==> src/rtl/alu_arbiter.sv <==
// Round-robin arbiter sharing one combinational ALU between NUM_REQ requesters,
// with an optional grant lock and a single registered response slot.
module alu_arbiter #(
  parameter int DATA_WIDTH = 32,
  parameter int NUM_REQ    = 4,
  parameter int ID_W       = (NUM_REQ > 1) ? $clog2(NUM_REQ) : 1
) (
  input  logic                          clk,
  input  logic                          rst,
  input  logic [NUM_REQ-1:0]            req_valid,
  output logic [NUM_REQ-1:0]            req_ready,
  input  logic [NUM_REQ*DATA_WIDTH-1:0] req_a,
  input  logic [NUM_REQ*DATA_WIDTH-1:0] req_b,
  input  logic [NUM_REQ*3-1:0]          req_op,
  input  logic [NUM_REQ-1:0]            req_lock,
  output logic [DATA_WIDTH-1:0]         alu_a,
  output logic [DATA_WIDTH-1:0]         alu_b,
  output logic [2:0]                    alu_op,
  input  logic [DATA_WIDTH-1:0]         alu_result,
  input  logic                          alu_zero,
  output logic                          rsp_valid,
  input  logic                          rsp_ready,
  output logic [DATA_WIDTH-1:0]         rsp_data,
  output logic                          rsp_zero,
  output logic [ID_W-1:0]               rsp_id
);

  localparam logic [0:0] ST_ARB    = 1'b0;
  localparam logic [0:0] ST_LOCKED = 1'b1;

  logic [0:0]            state_q, state_d;
  logic [ID_W-1:0]       ptr_q, ptr_d;
  logic [ID_W-1:0]       owner_q, owner_d;
  logic                  rsp_valid_q, rsp_valid_d;
  logic [DATA_WIDTH-1:0] rsp_data_q, rsp_data_d;
  logic                  rsp_zero_q, rsp_zero_d;
  logic [ID_W-1:0]       rsp_id_q, rsp_id_d;

  logic [NUM_REQ-1:0]    grant;
  logic [ID_W-1:0]       gnt_idx;
  logic [ID_W-1:0]       gnt_next;
  logic                  accept;
  logic                  slot_free;
  logic                  found;

  always_comb begin
    int unsigned sum;
    sum       = 0;
    slot_free = !rsp_valid_q || rsp_ready;
    grant     = '0;
    gnt_idx   = '0;
    found     = 1'b0;
    if (!rst && slot_free) begin
      if (state_q == ST_LOCKED) begin
        if (req_valid[owner_q]) begin
          grant[owner_q] = 1'b1;
          gnt_idx        = owner_q;
        end
      end else begin
        // Scan ptr..NUM_REQ-1 then wrap to 0; the first valid wins.
        for (int unsigned k = 0; k < NUM_REQ; k++) begin
          sum = 32'(ptr_q) + k;
          if (sum >= unsigned'(NUM_REQ)) sum = sum - unsigned'(NUM_REQ);
          if (!found && req_valid[ID_W'(sum)]) begin
            found                = 1'b1;
            grant[ID_W'(sum)]    = 1'b1;
            gnt_idx              = ID_W'(sum);
          end
        end
      end
    end
    accept   = |grant;
    gnt_next = (gnt_idx == ID_W'(NUM_REQ - 1)) ? '0 : gnt_idx + 1'b1;
  end

  always_comb begin
    alu_a  = '0;
    alu_b  = '0;
    alu_op = '0;
    for (int unsigned k = 0; k < NUM_REQ; k++) begin
      if (grant[k]) begin
        alu_a  = req_a[k*DATA_WIDTH +: DATA_WIDTH];
        alu_b  = req_b[k*DATA_WIDTH +: DATA_WIDTH];
        alu_op = req_op[k*3 +: 3];
      end
    end
  end

  always_comb begin
    state_d     = state_q;
    ptr_d       = ptr_q;
    owner_d     = owner_q;
    rsp_valid_d = rsp_valid_q;
    rsp_data_d  = rsp_data_q;
    rsp_zero_d  = rsp_zero_q;
    rsp_id_d    = rsp_id_q;
    if (accept) begin
      ptr_d       = gnt_next;
      rsp_valid_d = 1'b1;
      rsp_data_d  = alu_result;
      rsp_zero_d  = alu_zero;
      rsp_id_d    = gnt_idx;
      if (state_q == ST_ARB && req_lock[gnt_idx]) begin
        state_d = ST_LOCKED;
        owner_d = gnt_idx;
      end else if (state_q == ST_LOCKED && !req_lock[gnt_idx]) begin
        state_d = ST_ARB;
      end
    end else if (rsp_ready) begin
      rsp_valid_d = 1'b0;
    end
  end

  always_ff @(posedge clk) begin
    if (rst) begin
      state_q     <= ST_ARB;
      ptr_q       <= '0;
      owner_q     <= '0;
      rsp_valid_q <= 1'b0;
      rsp_data_q  <= '0;
      rsp_zero_q  <= 1'b0;
      rsp_id_q    <= '0;
    end else begin
      state_q     <= state_d;
      ptr_q       <= ptr_d;
      owner_q     <= owner_d;
      rsp_valid_q <= rsp_valid_d;
      rsp_data_q  <= rsp_data_d;
      rsp_zero_q  <= rsp_zero_d;
      rsp_id_q    <= rsp_id_d;
    end
  end

  assign req_ready = grant;
  assign rsp_valid = rsp_valid_q;
  assign rsp_data  = rsp_data_q;
  assign rsp_zero  = rsp_zero_q;
  assign rsp_id    = rsp_id_q;

endmodule

==> config.mk <==
export PLATFORM = ihp-sg13g2
export DESIGN_NAME = alu_arbiter
export DESIGN_NICKNAME = d
export VERILOG_FILES = /design/src/rtl/alu_arbiter.sv
export SDC_FILE = /design/constraint.sdc
export NUM_CORES = 1
export LEC_CHECK = 0
export ABC_AREA = 1
export BUFFER_PORTS_ARGS = -buffer_cell sg13g2_buf_2
export CORE_ASPECT_RATIO = 0.9
export CORE_UTILIZATION = 40
export CTS_CLUSTER_SIZE = 8
export DETAILED_ROUTE_END_ITERATION = 7
export GPL_TIMING_DRIVEN = 0
export PLACE_DENSITY = 0.86
export SYNTH_ARGS = -nofsm -noshare
export SYNTH_HDL_FRONTEND = slang
export SYNTH_SLANG_ARGS = --single-unit
==> constraint.sdc <==
create_clock -name clk -period 1.7 [get_ports clk]
set_clock_uncertainty 0.05 [all_clocks]
set_input_delay 0.085 -clock clk [delete_from_list [all_inputs] [get_ports clk]]
set_output_delay 0.085 -clock clk [all_outputs]
set_load 0.02 [all_outputs]
==> impl_metrics.json <==
{
  "htree_levels": 3,
  "path_clk_slew_ps": 40,
  "die_h_um": 159.2,
  "r2r_cells": 22,
  "vias": 7488,
  "dp_hpwl_mm": 29.61,
  "pin_count": 419,
  "cp_max_fo": 8,
  "cts.sinks": 41,
  "grt_pass1_vias": 6542,
  "start_util": 0.4127,
  "wire_per_inst_um": 37.10,
  "drt.antenna.violating_nets": 0,
  "wl_metal4_mm": 6.303,
  "fillCellCount": 455,
  "remaining_drc_errors": 0,
  "holdBufCountCts": 0,
  "fin_crit_ps": 2255,
  "grt_max_degree": 9,
  "synth_commonest_cells": "206 x nand2_1, 70 x a22oi_1, 52 x inv_1",
  "drive_gt1_frac": 0.5594,
  "p_leak_nw": 332.1,
  "crit_end": "alu_a[20]",
  "portBuffers": 417,
  "end_kind": "output port",
  "fin_nets": 1478,
  "ys_warn_count": 1,
  "syn-instance-count": 598,
  "antenna_found_initial": 0,
  "arrival_ps": 2120,
  "antenna_cells": 0,
  "post-synth-top-count-cell": "nand2_1",
  "core_area_um2": 16610,
  "fmax_ghz": 0.4434,
  "register_area_um2": 2010,
  "gp_congestion": 0.7486,
  "cts_root_buf": "buf_4",
  "r2r-start": "ptr_q[0]",
  "drv_cap": 0,
  "final.setup.tns_ps": -51320,
  "synth_area_leaders": "dfrbpq_1 29%, nand2_1 22%, a22oi_1 11%",
  "cts_buffer_depth": 2,
  "finalCritPeriodShare": 1.327,
  "maxSlewViolCount": 0,
  "firstDrtPassIters": 5,
  "r2r_setup_slack_ps": -480,
  "drt_iter0_drc": 759,
  "slew_headroom": 0.9156,
  "clock_latency_ps": 220,
  "yosysUniqueCellTypes": 27,
  "whs_ps": 24.29,
  "synth_top_area_frac": 0.2932,
  "outcome": "complete, but fails checks",
  "multi_input_area_um2": 4349,
  "netlist_area_um2": 6853,
  "critical_path.startpoint_type": "flop",
  "wl_metal3_mm": 17.62,
  "setup_violations": 112,
  "floorplan.rows": 32,
  "hp-class": "in -> reg",
  "numCtsBuffers": 9,
  "wirelength_mm": 43.45,
  "avgViaCountPerCell": 6.395,
  "hold_viol_final": 0,
  "rsz0062_at_grt": "true",
  "areaGrowthSynthToFinish_pct": 116.7,
  "post-place-ws_ps": -889.0,
  "total_power_mw": 12.75,
  "cts_tree": "done",
  "dieArea_um2": 27530,
  "setup_slack_ps": -555.4,
  "crit_type": "reg -> out",
  "drv_fanout": 0,
  "grt_usage": 0.1709,
  "avgSynthCellArea_um2": 11.46,
  "timing.rr.end": "rsp_data[24]",
  "ys_seq_area_frac": 0.2932,
  "power.density_nw_per_um2": 858.3,
  "crit_start": "ptr_q[0]",
  "worst_ep_required_time_ps": 1560,
  "tightest_slew_ps": 211.6,
  "grt_pass1_wl_mm": 51.74,
  "drt-metal2-wl_mm": 19.04,
  "ir_drop_mv": 26.27,
  "grt-ovfl-total": 0,
  "violations": "setup timing",
  "synth-seq-cells": 41,
  "nWellTaps": 0,
  "synth_largest_area_cell": "dfrbpq_1",
  "synthFlopType": "dfrbpq_1",
  "die_w_um": 173.0
}
==> state kept, by name, indices dropped and copies added (netlist names) <==
signal,cells
rsp_id,2
rsp_valid,1
owner_q,2
rsp_zero,1
ptr_q,2
rsp_data,32
state_q,1
==> critical path, cell delays in order (launching register included) <==
cell and delay, ps:
dfrbpq_2 220, buf_16 90, buf_2 90, nand2_1 70, nand2_2 60, nor2_1 40, nor2_1 140, nand2_2 120
nand2_1 80, nand2_2 80, a21oi_1 100, nand2_1 100, nand2_2 50, nand2_2 70, inv_4 60, buf_2 100
buf_4 130, a22oi_1 100, nand2_1 90, buf_8 90
==> logic make-up after synthesis <==
group | share of synthesized area
xor gates and xnor gates | 0.002119
and+or+nand+nor | 0.3536
buffers and inverters | 0.1279
other | 0.001059
AOI/OAI and AO/OA | 0.2221
DFF | 0.2932
==> worst min path at each step <==
stage	from	to	slack [ps]	cells past startpoint
global route	alu_result[5]	rsp_data[5]	7	3
global placement	rsp_data[15]	rsp_data[15]	230	2
detailed placement	rsp_data[25]	rsp_data[25]	230	2
finish	alu_result[1]	rsp_data[1]	20	3
CTS	alu_result[20]	rsp_data[20]	0.2	3
floorplan	alu_result[10]	rsp_data[10]	170	2
==> layout by cell type, fill, tap and decap left out, types with 4 or more instances in the layout <==
cell        n
buf_2     418
nand2_1   131
nand2_2    89
a22oi_1    70
inv_1      57
buf_16     57
buf_1      46
tiehi      41
dfrbpq_1   40
buf_8      38
o21ai_1    37
a21oi_1    30
nand4_1    30
nand3_1    20
a21oi_2    15
buf_4      13
nor2_2     10
nor2_1      9
nor2b_2     4
==> power breakdown <==
group          switching, mW  internal (mW)
Combinational           4.79           5.57
Sequential             0.130           1.81
Clock                  0.237          0.207
==> through the flow <==
stage / instance area [um^2] / util / instances
after floorplan: 7143 / - / 638
after global placement: 10930 / 0.6580 / 1055
after detailed placement: 11240 / 0.6768 / 1098
after CTS: 13490 / 0.8125 / 1138
after global routing: 14850 / 0.8943 / 1171
final: 14850 / 0.8943 / 1171
==> metal layers <==
| layer | part of all wire | GRT usage |
|---|---|---|
| Metal2 | 0.44 | 0.4125 |
| Metal5 | 0.011 | 0.003914 |
| Metal3 | 0.41 | 0.2661 |
| Metal4 | 0.15 | 0.01978 |
==> layout make-up <==
type,count,share of cell area
multi-input combinational,453,0.2929
buffer,38,0.07636
sequential,41,0.1354
clock buffer,9,0.008797
timing repair buffer,525,0.4398
inverter,57,0.02419
tie,41,0.02004
clock inverter,7,0.002566
==> what timing repair did <==
item / in CTS / in global routing
gates resized for setup: 229 / 133
setup buffers: 25 / 41
pin swaps: 52 / 74
setup endpoints to repair: 112 / 112
No activity file was read; power rests on OpenSTA's default activity.
